$ cat src/rtl/hub75_pkg.sv
// Shared types and helpers for the HUB75 BCM scan driver: FSM state encoding,
// bits-per-channel derivation, per-plane pixel bit extraction and plane durations.
package hub75_pkg;

  typedef enum logic [2:0] {
    S_IDLE    = 3'd0,
    S_FETCH   = 3'd1,
    S_SHIFT   = 3'd2,
    S_BLANK   = 3'd3,
    S_LATCH   = 3'd4,
    S_DISPLAY = 3'd5
  } state_t;

  // Pixels are zero-extended to this width before bit extraction.
  localparam int PIX_MAX = 64;

  function automatic int calc_bpc(input int rgb_res);
    return rgb_res / 3;
  endfunction

  // Returns {R,G,B} bit `plane` of a packed {R,G,B} pixel with bpc bits per channel.
  function automatic logic [2:0] extract_rgb(input logic [PIX_MAX-1:0] pix,
                                             input int bpc, input int plane);
    logic [5:0] ir;
    logic [5:0] ig;
    logic [5:0] ib;
    ir = 6'(2 * bpc + plane);
    ig = 6'(bpc + plane);
    ib = 6'(plane);
    return {pix[ir], pix[ig], pix[ib]};
  endfunction

  function automatic int plane_duration(input int base, input int plane);
    return base << plane;
  endfunction

endpackage

$ cat src/rtl/hub75_bcm_scan_driver_if.sv
// Frame-buffer read port between the scan driver (master) and the pixel store (slave).
interface hub75_bcm_scan_driver_if #(
  parameter int NUM_COLS   = 64,
  parameter int SCAN_RATE  = 32,
  parameter int RGB_RES    = 9,
  parameter int NUM_CHAINS = 1
);

  // pix_rd_en is a single-cycle strobe qualifying pix_row/pix_col; the slave must
  // present pix_top/pix_bot exactly one cycle later. There is no back-pressure.
  logic                             pix_rd_en;
  logic [$clog2(SCAN_RATE)-1:0]     pix_row;
  logic [$clog2(NUM_COLS)-1:0]      pix_col;
  logic [NUM_CHAINS*RGB_RES-1:0]    pix_top;
  logic [NUM_CHAINS*RGB_RES-1:0]    pix_bot;

  modport master (
    output pix_rd_en,
    output pix_row,
    output pix_col,
    input  pix_top,
    input  pix_bot
  );

  modport slave (
    input  pix_rd_en,
    input  pix_row,
    input  pix_col,
    output pix_top,
    output pix_bot
  );

endinterface

$ cat src/rtl/bcm_timer.sv
// Display-phase timer: loaded with a plane duration, runs for duration+1 cycles and
// holds OE low for the on-time. With HUB75_BRIGHTNESS_EN the on-time is scaled.
module bcm_timer #(
  parameter int TW = 3
) (
  input  logic          clk,
  input  logic          rst,
  input  logic          load,
  input  logic          run,
  input  logic [TW-1:0] duration,
`ifdef HUB75_BRIGHTNESS_EN
  input  logic [7:0]    brightness,
`endif
  output logic          oe_n,
  output logic          done
);

  logic [TW-1:0] remain;
  logic [TW-1:0] on_left;
  logic [TW-1:0] on_time;

  always_comb begin
    on_time = duration;
`ifdef HUB75_BRIGHTNESS_EN
    on_time = TW'(((TW+8)'(duration) * (TW+8)'(brightness)) >> 8);
`endif
  end

  always_ff @(posedge clk or posedge rst) begin
    if (rst) begin
      remain  <= '0;
      on_left <= '0;
    end else if (load) begin
      remain  <= duration;
      on_left <= on_time;
    end else if (run) begin
      if (remain != '0) remain <= remain - TW'(1);
      if (on_left != '0) on_left <= on_left - TW'(1);
    end
  end

  // The extra cycle at remain==0 is the blanked tail on which DISPLAY exits.
  assign done = run && (remain == '0);
  assign oe_n = !(run && (on_left != '0));

endmodule

$ cat src/rtl/hub75_bcm_scan_driver.sv
// HUB75 panel scan driver with binary-code modulation: fetches a row pair per plane,
// shifts it out, latches and displays. Optional macro: HUB75_BRIGHTNESS_EN.
module hub75_bcm_scan_driver
  import hub75_pkg::*;
#(
  parameter int NUM_COLS   = 64,
  parameter int SCAN_RATE  = 32,
  parameter int RGB_RES    = 9,
  parameter int NUM_CHAINS = 1,
  parameter int CLK_DIV    = 2,
  parameter int BCM_BASE   = 4
) (
  input  logic                         clk_in,
  input  logic                         rst_in,
  input  logic                         enable,
`ifdef HUB75_BRIGHTNESS_EN
  input  logic [7:0]                   brightness,
`endif
  hub75_bcm_scan_driver_if.master      pix,
  output logic [$clog2(SCAN_RATE)-1:0] hub75_addr,
  output logic [3*NUM_CHAINS-1:0]      hub75_rgb0,
  output logic [3*NUM_CHAINS-1:0]      hub75_rgb1,
  output logic                         hub75_latch,
  output logic                         hub75_OE,
  output logic                         hub75_clk,
  output logic                         frame_done,
  output logic                         busy,
  output state_t                       dbg_state
);

  localparam int BPC = calc_bpc(RGB_RES);
  localparam int RW  = $clog2(SCAN_RATE);
  localparam int CW  = $clog2(NUM_COLS);
  localparam int PW  = (BPC > 1) ? $clog2(BPC) : 1;
  localparam int DW  = $clog2(CLK_DIV);
  localparam int TW  = $clog2((BCM_BASE << (BPC - 1)) + 1);

  state_t          state;
  state_t          state_nx;
  logic [RW-1:0]   row;
  logic [PW-1:0]   plane;
  logic [CW-1:0]   col;
  logic [DW-1:0]   div_cnt;
  logic [3*NUM_CHAINS-1:0] rgb0_q;
  logic [3*NUM_CHAINS-1:0] rgb1_q;
  logic [3*NUM_CHAINS-1:0] rgb0_live;
  logic [3*NUM_CHAINS-1:0] rgb1_live;

  logic last_div;
  logic last_col;
  logic last_plane;
  logic last_row;
  logic data_cycle;
  logic plane_end;
  logic tmr_oe_n;
  logic tmr_done;

  assign last_div   = (div_cnt == DW'(CLK_DIV - 1));
  assign last_col   = (col == CW'(NUM_COLS - 1));
  assign last_plane = (plane == PW'(BPC - 1));
  assign last_row   = (row == RW'(SCAN_RATE - 1));
  // Read data for the current column arrives on the first cycle of each pixel.
  assign data_cycle = (state == S_SHIFT) && (div_cnt == '0);
  assign plane_end  = (state == S_DISPLAY) && tmr_done;

  always_comb begin
    rgb0_live = '0;
    rgb1_live = '0;
    for (int k = 0; k < NUM_CHAINS; k++) begin
      rgb0_live[3*k +: 3] = extract_rgb(PIX_MAX'(pix.pix_top[k*RGB_RES +: RGB_RES]), BPC, int'(plane));
      rgb1_live[3*k +: 3] = extract_rgb(PIX_MAX'(pix.pix_bot[k*RGB_RES +: RGB_RES]), BPC, int'(plane));
    end
  end

  always_ff @(posedge clk_in or posedge rst_in) begin
    if (rst_in) state <= S_IDLE;
    else        state <= state_nx;
  end

  always_comb begin
    state_nx = state;
    case (state)
      S_IDLE:    if (enable) state_nx = S_FETCH;
      S_FETCH:   state_nx = S_SHIFT;
      S_SHIFT:   if (last_col && last_div) state_nx = S_BLANK;
      S_BLANK:   state_nx = S_LATCH;
      S_LATCH:   state_nx = S_DISPLAY;
      S_DISPLAY: if (tmr_done) state_nx = enable ? S_FETCH : S_IDLE;
      default:   state_nx = S_IDLE;
    endcase
  end

  always_comb begin
    pix.pix_rd_en = (state == S_FETCH) ||
                    ((state == S_SHIFT) && last_div && !last_col);
    pix.pix_row   = row;
    pix.pix_col   = (state == S_SHIFT) ? col + CW'(1) : '0;
    hub75_clk     = (state == S_SHIFT) && (div_cnt >= DW'(CLK_DIV / 2));
    hub75_latch   = (state == S_LATCH);
    hub75_OE      = (state == S_DISPLAY) ? tmr_oe_n : 1'b1;
    hub75_rgb0    = data_cycle ? rgb0_live : rgb0_q;
    hub75_rgb1    = data_cycle ? rgb1_live : rgb1_q;
    frame_done    = plane_end && last_plane && last_row;
    busy          = (state != S_IDLE);
    dbg_state     = state;
  end

  always_ff @(posedge clk_in or posedge rst_in) begin
    if (rst_in) begin
      rgb0_q <= '0;
      rgb1_q <= '0;
    end else if (data_cycle) begin
      rgb0_q <= rgb0_live;
      rgb1_q <= rgb1_live;
    end
  end

  always_ff @(posedge clk_in or posedge rst_in) begin
    if (rst_in) begin
      row        <= '0;
      plane      <= '0;
      col        <= '0;
      div_cnt    <= '0;
      hub75_addr <= '0;
    end else begin
      case (state)
        S_FETCH: begin
          col     <= '0;
          div_cnt <= '0;
        end
        S_SHIFT: begin
          if (last_div) begin
            div_cnt <= '0;
            col     <= last_col ? '0 : col + CW'(1);
          end else begin
            div_cnt <= div_cnt + DW'(1);
          end
        end
        S_BLANK: hub75_addr <= row;
        S_DISPLAY: begin
          // Plane advances even when disabled, so a re-enable resumes at the next plane.
          if (tmr_done) begin
            if (last_plane) begin
              plane <= '0;
              row   <= last_row ? '0 : row + RW'(1);
            end else begin
              plane <= plane + PW'(1);
            end
          end
        end
        default: ;
      endcase
    end
  end

  bcm_timer #(
    .TW(TW)
  ) u_timer (
    .clk        (clk_in),
    .rst        (rst_in),
    .load       (state == S_BLANK),
    .run        (state == S_DISPLAY),
    .duration   (TW'(plane_duration(BCM_BASE, int'(plane)))),
`ifdef HUB75_BRIGHTNESS_EN
    .brightness (brightness),
`endif
    .oe_n       (tmr_oe_n),
    .done       (tmr_done)
  );

endmodule

$ cat src/flat_wrapper.sv
// flat-port wrapper written by rule: the top's interface ports become plain ports
module hub75_bcm_scan_driver_flat import hub75_pkg::*;
#(
  parameter int NUM_COLS   = 64,
  parameter int SCAN_RATE  = 32,
  parameter int RGB_RES    = 9,
  parameter int NUM_CHAINS = 1,
  parameter int CLK_DIV    = 2,
  parameter int BCM_BASE   = 4
)
  (clk_in, rst_in, enable, hub75_addr, hub75_rgb0, hub75_rgb1, hub75_latch, hub75_OE, hub75_clk, frame_done, busy, dbg_state, pix_pix_rd_en, pix_pix_row, pix_pix_col, pix_pix_top, pix_pix_bot);
  hub75_bcm_scan_driver_if #(.NUM_COLS(NUM_COLS), .SCAN_RATE(SCAN_RATE), .RGB_RES(RGB_RES), .NUM_CHAINS(NUM_CHAINS)) pix_i ();
  input  logic clk_in;
  input  logic rst_in;
  input  logic enable;
  output logic [$clog2(SCAN_RATE)-1:0] hub75_addr;
  output logic [3*NUM_CHAINS-1:0] hub75_rgb0;
  output logic [3*NUM_CHAINS-1:0] hub75_rgb1;
  output logic hub75_latch;
  output logic hub75_OE;
  output logic hub75_clk;
  output logic frame_done;
  output logic busy;
  output state_t dbg_state;
  output wire logic [$bits(pix_i.pix_rd_en)-1:0] pix_pix_rd_en;
  output wire logic [$bits(pix_i.pix_row)-1:0] pix_pix_row;
  output wire logic [$bits(pix_i.pix_col)-1:0] pix_pix_col;
  input wire logic [$bits(pix_i.pix_top)-1:0] pix_pix_top;
  input wire logic [$bits(pix_i.pix_bot)-1:0] pix_pix_bot;
  assign pix_pix_rd_en = pix_i.pix_rd_en;
  assign pix_pix_row = pix_i.pix_row;
  assign pix_pix_col = pix_i.pix_col;
  assign pix_i.pix_top = pix_pix_top;
  assign pix_i.pix_bot = pix_pix_bot;
  hub75_bcm_scan_driver #(.NUM_COLS(NUM_COLS), .SCAN_RATE(SCAN_RATE), .RGB_RES(RGB_RES), .NUM_CHAINS(NUM_CHAINS), .CLK_DIV(CLK_DIV), .BCM_BASE(BCM_BASE)) u_core (.clk_in(clk_in), .rst_in(rst_in), .enable(enable), .pix(pix_i), .hub75_addr(hub75_addr), .hub75_rgb0(hub75_rgb0), .hub75_rgb1(hub75_rgb1), .hub75_latch(hub75_latch), .hub75_OE(hub75_OE), .hub75_clk(hub75_clk), .frame_done(frame_done), .busy(busy), .dbg_state(dbg_state));
endmodule
$ cat config.mk
export PLATFORM = ihp-sg13g2
export DESIGN_NAME = hub75_bcm_scan_driver_flat
export DESIGN_NICKNAME = d
export VERILOG_FILES = /design/src/rtl/hub75_pkg.sv /design/src/rtl/hub75_bcm_scan_driver_if.sv /design/src/rtl/bcm_timer.sv /design/src/rtl/hub75_bcm_scan_driver.sv /design/src/flat_wrapper.sv
export SDC_FILE = /design/constraint.sdc
export NUM_CORES = 1
export LEC_CHECK = 0
export BUFFER_PORTS_ARGS = -buffer_cell sg13g2_buf_4
export CELL_PAD_IN_SITES_DETAIL_PLACEMENT = 2
export CELL_PAD_IN_SITES_GLOBAL_PLACEMENT = 2
export CORE_ASPECT_RATIO = 1.1
export CORE_MARGIN = 22
export CORE_UTILIZATION = 36
export CTS_CLUSTER_DIAMETER = 200
export DETAILED_ROUTE_END_ITERATION = 10
export GPL_TIMING_DRIVEN = 0
export PLACE_DENSITY_LB_ADDON = 0.1
export REMOVE_ABC_BUFFERS = 1
export SLEW_MARGIN = 10
export SYNTH_ARGS = -nofsm -noshare
export SYNTH_HDL_FRONTEND = slang
export SYNTH_SLANG_ARGS = --single-unit
$ cat constraint.sdc
create_clock -name clk_in -period 1.1 [get_ports clk_in]
set_input_delay 0 -clock clk_in [delete_from_list [all_inputs] [get_ports clk_in]]
set_output_delay 0 -clock clk_in [all_outputs]
set_load 0.03 [all_outputs]
==> results.md, run 1 <==
| Stage | Item | Reported |
|---|---|---|
| route | Drt first-iter violations | 112 |
| route | Post-Route WL | 9580 um |
| route | Count of antenna-violating nets left after detailed routing | 0 |
| pwr | Cell leakage power | 0.352 uW |
| pwr | Largest voltage drop on the vdd net | 6.45 mV |
| final layout | Register area | 1880 um^2 |
| timing | Tmin final | 1.16 ns |
| clock network | Number of buffers created by CTS | 9 |
| final layout | Area of the multi-input gates | 1870 um^2 |
| pwr | Power density over the cells | 495 nW/um^2 |
| timing | Number of max-slew violations in the final report | 0 |
| floorplanning | # Taps | 0 |
| yosys | Number of warnings issued by yosys | 1 |
| clock network | CTS tree | done |
| critical path | Crit Path Class | reg -> out |
| final layout | Fill cell total of the finished layout | 654 |
| timing | Maximum frequency from static timing analysis | 862 MHz |
| timing | Skew final | 0.00928 ns |
| critical path | Required time at the worst-slack endpoint | 1.10 ns |
| flow run | Max Cap Viol | 0 |
| placed design | HPWL after detailed placement | 6950 um |
| status | Violated checks | negative setup slack |
| clock network | Count of hold buffers inserted by post-cts repair | 0 |
| yosys | Most common cell in the netlist | sg13g2_dfrbpq_1 |
| critical path | Top delay family on crit path | simple AND/OR/NAND/NOR gates |
| route | DRC violation count after routing | 0 |
| yosys | Synth cell count leaders | 38 x sg13g2_dfrbpq_1, 21 x sg13g2_o21ai_1, 19 x sg13g2_nor2_1 |
| timing | Number of max-fanout violations in the final report | 0 |
| timing | Final setup fails | 8 |
| yosys | Biggest area consumer among synthesized cells | sg13g2_dfrbpq_1 |
| clock network | Root buf cell | sg13g2_buf_4 |
| yosys | Top cells by area in the synthesized netlist | sg13g2_dfrbpq_1 48%, sg13g2_mux2_1 5.6%, sg13g2_o21ai_1 4.9% |
| critical path | Data arrival time of the critical path | 1.16 ns |
| floorplanning | Starting Density | 0.370 |
| final layout | Post-layout net count | 346 |
| timing | Relative slew slack | 0.908 |
| yosys | Synthesized area per cell | 17.1 um^2 |
| final layout | Final cell count without fillers | 325 |
| pwr | Total power after layout | 2610 uW |
| global route | Total routing usage reported by global routing | 0.0620 |
| yosys | Yosys cell types | 30 |
| placed design | Global placer's final weighted congestion | 0.505 |
| hold path | Path type of the worst min-delay path | in -> reg |
| clock network | Max H-tree Level | 3 |
| critical path | Cells on worst reg2reg path | 10 |
| timing | Least-Margin Pin Slew | 0.231 ns |
| yosys | Summed instance area of the synthesized netlist | 3860 um^2 |
| clock network | Bufs on Longest Clock Path | 2 |
| placed design | Port Buffers | 51 |
| yosys | Top-area cell type share of the netlist area | 0.483 |
| global route | Largest net degree at the start of global routing | 9 |
| global route | Congestion Overflow GR | 0 |
| yosys | Most instantiated flip-flop cell in the synthesis netlist | sg13g2_dfrbpq_1 |
| timing | RSZ-0062 raised after global routing | yes |
| route | Vias per cell | 5.95 |
| route | Metal3 Wirelength | 3800 um |
| timing | Count of final hold-check violations | 0 |
| global route | Global-route wire length before repair | 14900 um |
| yosys | Sequential element share of the synthesized area | 0.483 |
| floorplanning | Full die area | 21800 um^2 |
| floorplanning | Number of placement rows | 28 |
| clock network | Clock-pin transition on the worst setup and hold timing paths | 0.04 ns |
| route | Average wire per cell in the routed design | 29.5 um |
| placed design | Worst slack after detailed placement | -0.500 ns |
| placed design | Placed instance count | 284 |
| critical path | Cell breakdown of the critical path | buf_8 > nor2b_1 > and4_2 > nand4_1 > nor2_1 > buf_4 |
| hold path | Number of cells traversed by the worst hold path | 3 |
| critical path | Setup crit start kind | flop |
| critical path | Critical path fanouts, max | 4 |
| critical path | Worst Setup End Kind | primary output |
| route | Total via count after detailed routing | 1934 |
| floorplanning | Height of the die | 153 um |
| final layout | Diodes inserted | 0 |
| floorplanning | Die X-Extent | 143 um |
| clock network | Number of clock sinks | 38 |
| route | Detailed-routing wirelength on Metal2 | 5700 um |
| yosys | Synth Instances | 225 |
| critical path | Cell count along the critical path | 6 |
| yosys | Total of flip-flops plus latches after synthesis | 38 |
| timing | Part of the cycle the worst path needs | 1.05 |
| critical path | Number of buffers and inverters on the critical path | 2 |
| global route | Vias in the first global route | 2193 |
| floorplanning | Core Box Area | 10400 um^2 |
| route | First-pass iteration count of the detailed router | 4 |
| timing | Worst-case setup margin in the final layout | -0.0603 ns |
| global route | Initial antenna violation count | 0 |
| status | Outcome | finished with violations |
| critical path | Biggest cell delay along the critical path | 0.22 ns |
| clock network | Clk Latency, worst-skew pair | 0.23 ns |
| route | Routed length on Metal4 | 76 um |
| floorplanning | I/O pin count | 52 |
| final layout | Fraction of final layout cells sized beyond drive strength 1 | 0.345 |
| critical path | Slowest cell on crit path | sg13g2_and4_2 |
| final layout | Post-synthesis to final-layout area growth | 36.7% |
-- cells in the final DEF (no fill, tap or decap), types with 2 or more instances in the layout --
cell             netlist  routed
sg13g2_dfrbpq_2        0       8
sg13g2_buf_8           2      11
sg13g2_a22oi_1        11      11
sg13g2_inv_1          10      11
sg13g2_nor2b_2         1       3
sg13g2_or3_1           2       2
sg13g2_nand3_1         6       6
sg13g2_xnor2_1        10      10
sg13g2_o21ai_1        21      21
sg13g2_buf_4           1      63
sg13g2_nor2_1         19      13
sg13g2_buf_1           5      28
sg13g2_and3_1          2       2
sg13g2_a21oi_1        16      16
sg13g2_dfrbpq_1       38      30
sg13g2_mux4_1          4       4
sg13g2_nand2_1        17      16
sg13g2_nor2_2          1       7
sg13g2_and2_1          8       4
sg13g2_buf_2           5       9
sg13g2_nor4_1          5       3
sg13g2_or2_1           3       3
sg13g2_nand4_1         4       4
sg13g2_mux2_1         12      12
sg13g2_nor4_2          0       2
sg13g2_nor3_1          5       4
sg13g2_and4_2          0       2
sg13g2_nor2b_1         6       4
sg13g2_nand2b_1        2       2
sg13g2_and2_2          0       4
sg13g2_a21o_1          4       4
sg13g2_or4_1           2       2
-- routing by layer --
metal   vias to the layer above  global-route usage  share of wire
Metal1                     1028                   -              -
Metal2                      895               0.171           0.60
Metal3                       11              0.0866           0.40
Metal4                        0                   0         0.0079
Metal5                        -                   0              0
-- worst register-to-register path: cells and delay by family, from the launching register on --
family / cells / stage delay, ns
AOI/OAI and AO/OA: 1 / 0.04
buffers and inverters: 6 / 0.43
DFF: 1 / 0.20
and+or+nand+nor: 3 / 0.27
-- metrics by stage --
step | hold slack, ns | setup TNS [ns] | cell area (um^2) | utilization
final | 0.0175 | -0.231 | 5270 | 0.506
after global placement | 0.231 | -18.05 | 4450 | 0.428
after floorplan | 0.154 | -4.32 | 3710 | -
after CTS | 0.00546 | -0.251 | 5070 | 0.487
after global routing | 0.0217 | -1.51 | 5270 | 0.506
after detailed placement | 0.248 | -10.02 | 4610 | 0.442
-- cell type report --
class | instances | share of cell area
sequential | 38 | 0.356
clock buffer | 9 | 0.0248
timing repair buffer | 102 | 0.252
multi-input combinational | 164 | 0.355
inverter | 10 | 0.0107
clock inverter | 2 | 0.00206
-- registers in the layout, summed over array words and instances (netlist names) --
| signal | flops |
|---|---|
| u_core.rgb0_q | 3 |
| u_core.div_cnt | 1 |
| u_core.hub75_addr | 5 |
| u_core.plane | 2 |
| u_core.u_timer.on_left | 5 |
| u_core.dbg_state | 3 |
| u_core.col | 6 |
| u_core.pix.pix_row | 5 |
| u_core.rgb1_q | 3 |
| u_core.u_timer.remain | 5 |
-- report_power, final --
| group | internal, uW | total (uW) | switching, uW |
|---|---|---|---|
| Sequential | 1850 | 1850 | 2.24 |
| Combinational | 67.0 | 117 | 50.1 |
| Clock | 305 | 636 | 330 |
-- cells by family (layout without fill, tap and decap cells) --
kind of cell              Yosys count  in the layout  synth area share
DFF                                38             38             0.483
and+or+nand+nor                    86             86             0.201
AOI/OAI and AO/OA                  52             52             0.131
xor gates and xnor gates           10             10            0.0376
muxes                              16             16            0.0960
buffers and inverters              23            123            0.0513
-- timing repair --
item                       in CTS  in global routing
setup endpoints to repair      54                 33
pin swaps                       7                  9
setup buffers                  26                  7
gates resized for setup        36                 31
-- path summary, 6_finish.rpt --
kind,startpoint,endpoint,slack [ns]
worst max-delay path,u_core.dbg_state[0]$_DFFE_PP0P_,frame_done,-0.06
worst min-delay path,enable,u_core.dbg_state[0]$_DFFE_PP0P_,0.02
worst max register to register,u_core.dbg_state[1]$_DFFE_PP0P_,u_core.u_timer.remain[0]$_DFFE_PP0P_,0.03
worst min register to register,u_core.pix.pix_row[4]$_DFFE_PP0P_,u_core.pix.pix_row[4]$_DFFE_PP0P_,0.31
max in group asynchronous,rst_in,u_core.pix.pix_row[3]$_DFFE_PP0P_,0.60
min in group asynchronous,rst_in,u_core.plane[1]$_DFFE_PP0P_,0.21
(Power assumes the default switching activity.)
==> run 2, diff against run 1 <==
CORE_MARGIN = 20   (was 22)
==> run 2 against run 1 <==
The flow still finishes with violations (negative setup slack). Sequential power barely moved. Combinational power barely moved. Worst setup slack got worse by 0.089 ns. Worst hold slack improved by 0.0013 ns. First-iteration DRC count fell by 36%. Final area rose by 5.2%. Fmax fell by 7.1%. Largest power group unchanged. Highest routed layer unchanged.
==> results.md, run 2 (same netlist as run 1, synthesis figures left out) <==
| Stage | Item | Reported |
|---|---|---|
| status | Outcome | finished with violations |
| status | Violated checks | negative setup slack |
| global route | Global-route wire length before repair | 15200 um |
| final layout | Flip-flop count of the largest register, all copies and words added | 6 |
| pwr | Largest voltage drop on the vdd net | 6.71 mV |
| route | Vias per cell | 6.14 |
| pwr | Cell leakage power | 0.345 uW |
| critical path | Cell count along the critical path | 7 |
| route | Drt first-iter violations | 72 |
| critical path | Cell breakdown of the critical path | buf_2 > buf_8 > nor2_2 > nand3_1 > buf_4 > o21ai_1 > buf_4 |
| timing | Least-Margin Pin Slew | 0.256 ns |
| timing | Tmin final | 1.25 ns |
| floorplanning | # Taps | 0 |
| clock network | Bufs on Longest Clock Path | 2 |
| timing | Setup TNS after final layout | -1.27 ns |
| placed design | Port Buffers | 51 |
| hold path | Number of cells traversed by the worst hold path | 3 |
| global route | Vias in the first global route | 2173 |
| route | DRC violation count after routing | 0 |
| global route | Congestion Overflow GR | 0 |
| route | Count of antenna-violating nets left after detailed routing | 0 |
| global route | Total routing usage reported by global routing | 0.0671 |
| hold path | Path type of the worst min-delay path | in -> reg |
| critical path | Worst Setup End Kind | primary output |
| floorplanning | Full die area | 20600 um^2 |
| floorplanning | I/O pin count | 52 |
| timing | Final worst hold slack | 0.0188 ns |
| critical path | Number of buffers and inverters on the critical path | 4 |
| critical path | Required time at the worst-slack endpoint | 1.10 ns |
| timing | Number of max-fanout violations in the final report | 0 |
| timing | Relative slew slack | 0.898 |
| clock network | Root buf cell | sg13g2_buf_4 |
| timing | Worst-case setup margin in the final layout | -0.149 ns |
| clock network | CTS tree | done |
| placed design | Worst slack after detailed placement | -0.532 ns |
| clock network | Clk Latency, worst-skew pair | 0.23 ns |
| route | Post-Route WL | 10700 um |
| floorplanning | Height of the die | 149 um |
| final layout | Fraction of final layout cells sized beyond drive strength 1 | 0.338 |
| timing | Count of final hold-check violations | 0 |
| flow run | Max Cap Viol | 0 |
| final layout | Commonest non-fill, non-tap cell in the layout | sg13g2_buf_4 |
| critical path | Top delay family on crit path | buffers and inverters |
| clock network | Number of buffers created by CTS | 9 |
| final layout | Post-synthesis to final-layout area growth | 43.7% |
| timing | Number of max-slew violations in the final report | 0 |
| final layout | Largest reg by FF count | u_core.col |
| timing | RSZ-0062 raised after global routing | yes |
| critical path | Most common cell on crit path | sg13g2_buf_4 |
| floorplanning | Number of placement rows | 28 |
| timing | Final setup fails | 25 |
| timing | Skew final | 0.00855 ns |
| critical path | Crit Path Class | reg -> out |
| critical path | Critical path fanouts, max | 8 |
| critical path | Setup crit start kind | flop |
| placed design | Global placer's final weighted congestion | 0.509 |
| placed design | Placed inst area | 4600 um^2 |
| critical path | Biggest cell delay along the critical path | 0.22 ns |
| global route | Initial antenna violation count | 0 |
| floorplanning | Starting Density | 0.370 |
| critical path | Slowest cell on crit path | sg13g2_dfrbpq_2 |
| timing | Part of the cycle the worst path needs | 1.14 |
| final layout | Final std cell area, no fill | 5540 um^2 |
| final layout | Post-layout net count | 361 |
| route | Average wire per cell in the routed design | 31.4 um |
| clock network | Max H-tree Level | 3 |
| floorplanning | Die X-Extent | 139 um |
| final layout | Highest-count cells in the layout ignoring fill and taps | 58 x sg13g2_buf_4, 40 x sg13g2_buf_1, 30 x sg13g2_dfrbpq_1, 21 x sg13g2_o21ai_1, 21 x sg13g2_buf_8 |
| floorplanning | Core Box Area | 10400 um^2 |
| global route | Largest net degree at the start of global routing | 9 |
| final layout | Diodes inserted | 0 |
| critical path | Data arrival time of the critical path | 1.25 ns |
| timing | Maximum frequency from static timing analysis | 800 MHz |
| route | Total via count after detailed routing | 2087 |
| route | First-pass iteration count of the detailed router | 4 |
| critical path | Cells on worst reg2reg path | 7 |
| pwr | Power density over the cells | 471 nW/um^2 |
| clock network | Clock-pin transition on the worst setup and hold timing paths | 0.05 ns |
| clock network | Number of clock sinks | 38 |
| placed design | HPWL after detailed placement | 7010 um |
[run 2: worst paths after layout]
path / startpoint / to / slack [ns]
min in group asynchronous: rst_in / u_core.dbg_state[2]$_DFFE_PP0P_ / 0.07
min reg2reg: u_core.hub75_addr[1]$_DFFE_PP0P_ / u_core.hub75_addr[1]$_DFFE_PP0P_ / 0.32
max: u_core.dbg_state[0]$_DFFE_PP0P_ / hub75_rgb1[2] / -0.15
max in group asynchronous: rst_in / u_core.u_timer.on_left[1]$_DFFE_PP0P_ / 0.44
min: enable / u_core.dbg_state[0]$_DFFE_PP0P_ / 0.02
max reg2reg: u_core.dbg_state[0]$_DFFE_PP0P_ / u_core.pix.pix_row[4]$_DFFE_PP0P_ / -0.11
[run 2: worst min-delay path: stages]
cell and delay (ns):
sg13g2_buf_4 0.06, sg13g2_a21oi_1 0.08, sg13g2_a22oi_1 0.08
[run 2: power by group]
group | internal, uW | switching, uW | total, uW
combinational | 68.0 | 51.1 | 119
sequential | 1850 | 2.21 | 1850
clock | 305 | 332 | 638
total | 2230 | 386 | 2610
[run 2: cell type report]
type | count | area (um^2)
multi-input cells | 164 | 1870
flip-flops and latches | 38 | 1880
fillers | 637 | 4870
clock inverters | 2 | 10.9
inverters | 10 | 56.2
clock buffers | 9 | 131
repair buffers | 117 | 1600
[run 2: metal layers]
layer,global-route usage,vias to the layer above,wire length [um]
Metal1,-,1062,-
Metal3,0.0888,14,3870
Metal4,0,0,78
Metal5,0,-,0
Metal2,0.194,1011,6740
[run 2: stage by stage]
step,power [uW],cells,util
6_report,2610,340,0.532
5_1_grt,2690,340,0.532
4_1_cts,2610,314,0.484
3_5_place_dp,1980,283,0.442
3_3_place_gp,1980,263,0.428
2_1_floorplan,1910,212,-
[run 2: repair_timing]
| action | 4_1_cts | 5_1_grt |
|---|---|---|
| setup endpoints to repair | 52 | 31 |
| resized for setup | 37 | 44 |
| setup buffers | 22 | 27 |
| hold buffers | 0 | 0 |
| pin swaps | 6 | 20 |
==> run 3, diff against run 2 <==
BUFFER_PORTS_ARGS = unset   (was -buffer_cell sg13g2_buf_4)
CORE_UTILIZATION = 41   (was 36)
DONT_BUFFER_PORTS = 1   (was unset)
==> run 3 against run 2 <==
The run still ends with negative setup slack unresolved. Cell count decreased by 17%. Final area decreased by 14%. Combinational power down 52%. Global-route usage increased by 0.30 points. Sequential share of layout area is 5.3 points higher. Total power down 2.6%. Routed wire length down 11%. Worst hold slack improved by 0.0030 ns. Fmax decreased by 4.9%. Count of clock-buffer cells in the layout did not move. Clock power down 0.8%. Largest power group unchanged.
==> results.md, run 3 (same netlist as run 1, synthesis figures left out) <==
| Stage | Item | Reported |
|---|---|---|
| route | DRC violation count after routing | 0 |
| timing | Final setup fails | 39 |
| critical path | Required time at the worst-slack endpoint | 1.08 ns |
| final layout | Final cell count without fillers | 281 |
| clock network | Max H-tree Level | 3 |
| global route | Global-route wire length before repair | 14200 um |
| floorplanning | Full die area | 18800 um^2 |
| global route | Metal3 Usage GRT | 0.0901 |
| route | Post-Route WL | 9540 um |
| placed design | Global placer's final weighted congestion | 0.489 |
| final layout | Final std cell area, no fill | 4780 um^2 |
| pwr | Largest voltage drop on the vdd net | 7.06 mV |
| placed design | Placed instance count | 231 |
| timing | Part of the cycle the worst path needs | 1.19 |
| final layout | Commonest non-fill, non-tap cell in the layout | sg13g2_dfrbpq_1 |
| critical path | Reg2reg setup slack | -0.21 ns |
| placed design | HPWL after detailed placement | 6480 um |
| critical path | Setup crit start kind | flop |
| critical path | Crit Path Class | reg -> reg |
| route | Count of antenna-violating nets left after detailed routing | 0 |
| clock network | Clk Latency, worst-skew pair | 0.23 ns |
| critical path | Cells on worst reg2reg path | 7 |
| route | Average wire per cell in the routed design | 33.9 um |
| timing | Worst-case setup margin in the final layout | -0.214 ns |
| critical path | Data arrival time of the critical path | 1.30 ns |
| critical path | Critical path fanouts, max | 8 |
| final layout | Post-synthesis to final-layout area growth | 23.9% |
| clock network | Root buf cell | sg13g2_buf_4 |
| global route | Gr busiest metal | Metal2 |
| floorplanning | Number of placement rows | 26 |
| global route | Metal4 track utilization from global routing | 0 |
| timing | Number of max-slew violations in the final report | 0 |
| final layout | Post-layout net count | 302 |
| hold path | Number of cells traversed by the worst hold path | 3 |
| floorplanning | Die X-Extent | 132 um |
| final layout | Highest-count cells in the layout ignoring fill and taps | 32 x sg13g2_dfrbpq_1, 31 x sg13g2_buf_1, 21 x sg13g2_o21ai_1, 14 x sg13g2_nand2_1, 13 x sg13g2_a21oi_1 |
| timing | RSZ-0062 raised after global routing | yes |
| route | First-pass iteration count of the detailed router | 4 |
| pwr | Cell leakage power | 0.295 uW |
| global route | Metal2 Use GR | 0.207 |
| route | Vias per cell | 6.65 |
| floorplanning | Height of the die | 142 um |
| placed design | Placed inst area | 3850 um^2 |
| global route | Initial antenna violation count | 0 |
| final layout | Flip-flop count of the largest register, all copies and words added | 6 |
| status | Violated checks | negative setup slack |
| floorplanning | I/O pin count | 52 |
| placed design | Port Buffers | 0 |
| timing | Count of final hold-check violations | 0 |
| status | Outcome | finished with violations |
| clock network | Number of buffers created by CTS | 9 |
| hold path | Path type of the worst min-delay path | in -> reg |
| timing | Least-Margin Pin Slew | 0.407 ns |
| global route | Vias in the first global route | 1966 |
| route | Drt first-iter violations | 99 |
| timing | Skew final | 0.00898 ns |
| flow run | Max Cap Viol | 0 |
| critical path | Worst Setup End Kind | flop |
| floorplanning | Core Box Area | 9060 um^2 |
| timing | Setup TNS after final layout | -2.99 ns |
| final layout | Fill cell total of the finished layout | 553 |
| final layout | Register area | 1870 um^2 |
| final layout | Diodes inserted | 0 |
| final layout | Area of the multi-input gates | 1920 um^2 |
| final layout | Fraction of final layout cells sized beyond drive strength 1 | 0.267 |
| clock network | Number of clock sinks | 38 |
| timing | Tmin final | 1.31 ns |
| floorplanning | Starting Density | 0.426 |
| final layout | Largest reg by FF count | u_core.col |
| placed design | Worst slack after detailed placement | -0.729 ns |
| clock network | Clock-pin transition on the worst setup and hold timing paths | 0.04 ns |
| global route | Largest net degree at the start of global routing | 10 |
| clock network | Bufs on Longest Clock Path | 2 |
| global route | Total routing usage reported by global routing | 0.0701 |
| pwr | Total power after layout | 2540 uW |
| timing | Maximum frequency from static timing analysis | 761 MHz |
| floorplanning | # Taps | 0 |
| timing | Number of max-fanout violations in the final report | 0 |
| clock network | CTS tree | done |
| timing | Relative slew slack | 0.838 |
| global route | Congestion Overflow GR | 0 |
| route | Total via count after detailed routing | 1868 |
| pwr | Power density over the cells | 532 nW/um^2 |
run 3: final timing paths:
path | end | from
max | u_core.rgb0_q[2]$_DFF_PP0_ | u_core.dbg_state[2]$_DFFE_PP0P_
min | u_core.dbg_state[0]$_DFFE_PP0P_ | enable
max reg2reg | u_core.rgb0_q[2]$_DFF_PP0_ | u_core.dbg_state[2]$_DFFE_PP0P_
min reg2reg | u_core.u_timer.on_left[3]$_DFFE_PP0P_ | u_core.u_timer.on_left[4]$_DFFE_PP0P_
max in group asynchronous | u_core.hub75_addr[4]$_DFFE_PP0P_ | rst_in
min in group asynchronous | u_core.col[3]$_DFFE_PP0P_ | rst_in
run 3: power by group:
part / switching, uW / total [uW] / internal (uW)
logic: 37.7 / 57.1 / 19.3
clock network: 328 / 633 / 305
registers: 1.98 / 1850 / 1850
total: 368 / 2540 / 2180
run 3: timing repair:
action	CTS	global route
setup endpoints to repair	55	54
hold endpoints to repair	1	0
resized for setup	62	29
pin swaps	13	21
setup buffers	34	14
hold buffers	1	0
run 3: routing by layer:
metal | wire length (um) | vias up
Metal4 | 52 | 0
Metal1 | - | 938
Metal5 | 0 | -
Metal3 | 3550 | 21
Metal2 | 5930 | 909
run 3: layout make-up:
cell class | count | area share
inverter | 10 | 0.0118
clock buffer | 9 | 0.0273
timing repair buffer | 58 | 0.166
sequential | 38 | 0.392
clock inverter | 2 | 0.00228
multi-input combinational | 164 | 0.401
run 3: worst max-delay path, cell delays in order, from the launching register on:
cell and delay, ns:
sg13g2_dfrbpq_1 0.19, sg13g2_buf_8 0.10, sg13g2_buf_16 0.08, sg13g2_nor2_2 0.06, sg13g2_nand3_1 0.11, sg13g2_buf_4 0.11, sg13g2_buf_8 0.08, sg13g2_o21ai_1 0.34
run 3: through the flow:
stage,hold WS (ns),utilization
2_1_floorplan,0.154,-
3_3_place_gp,0.160,0.410
3_5_place_dp,0.168,0.425
4_1_cts,0.0246,0.505
5_1_grt,0.0322,0.528
6_report,0.0218,0.528
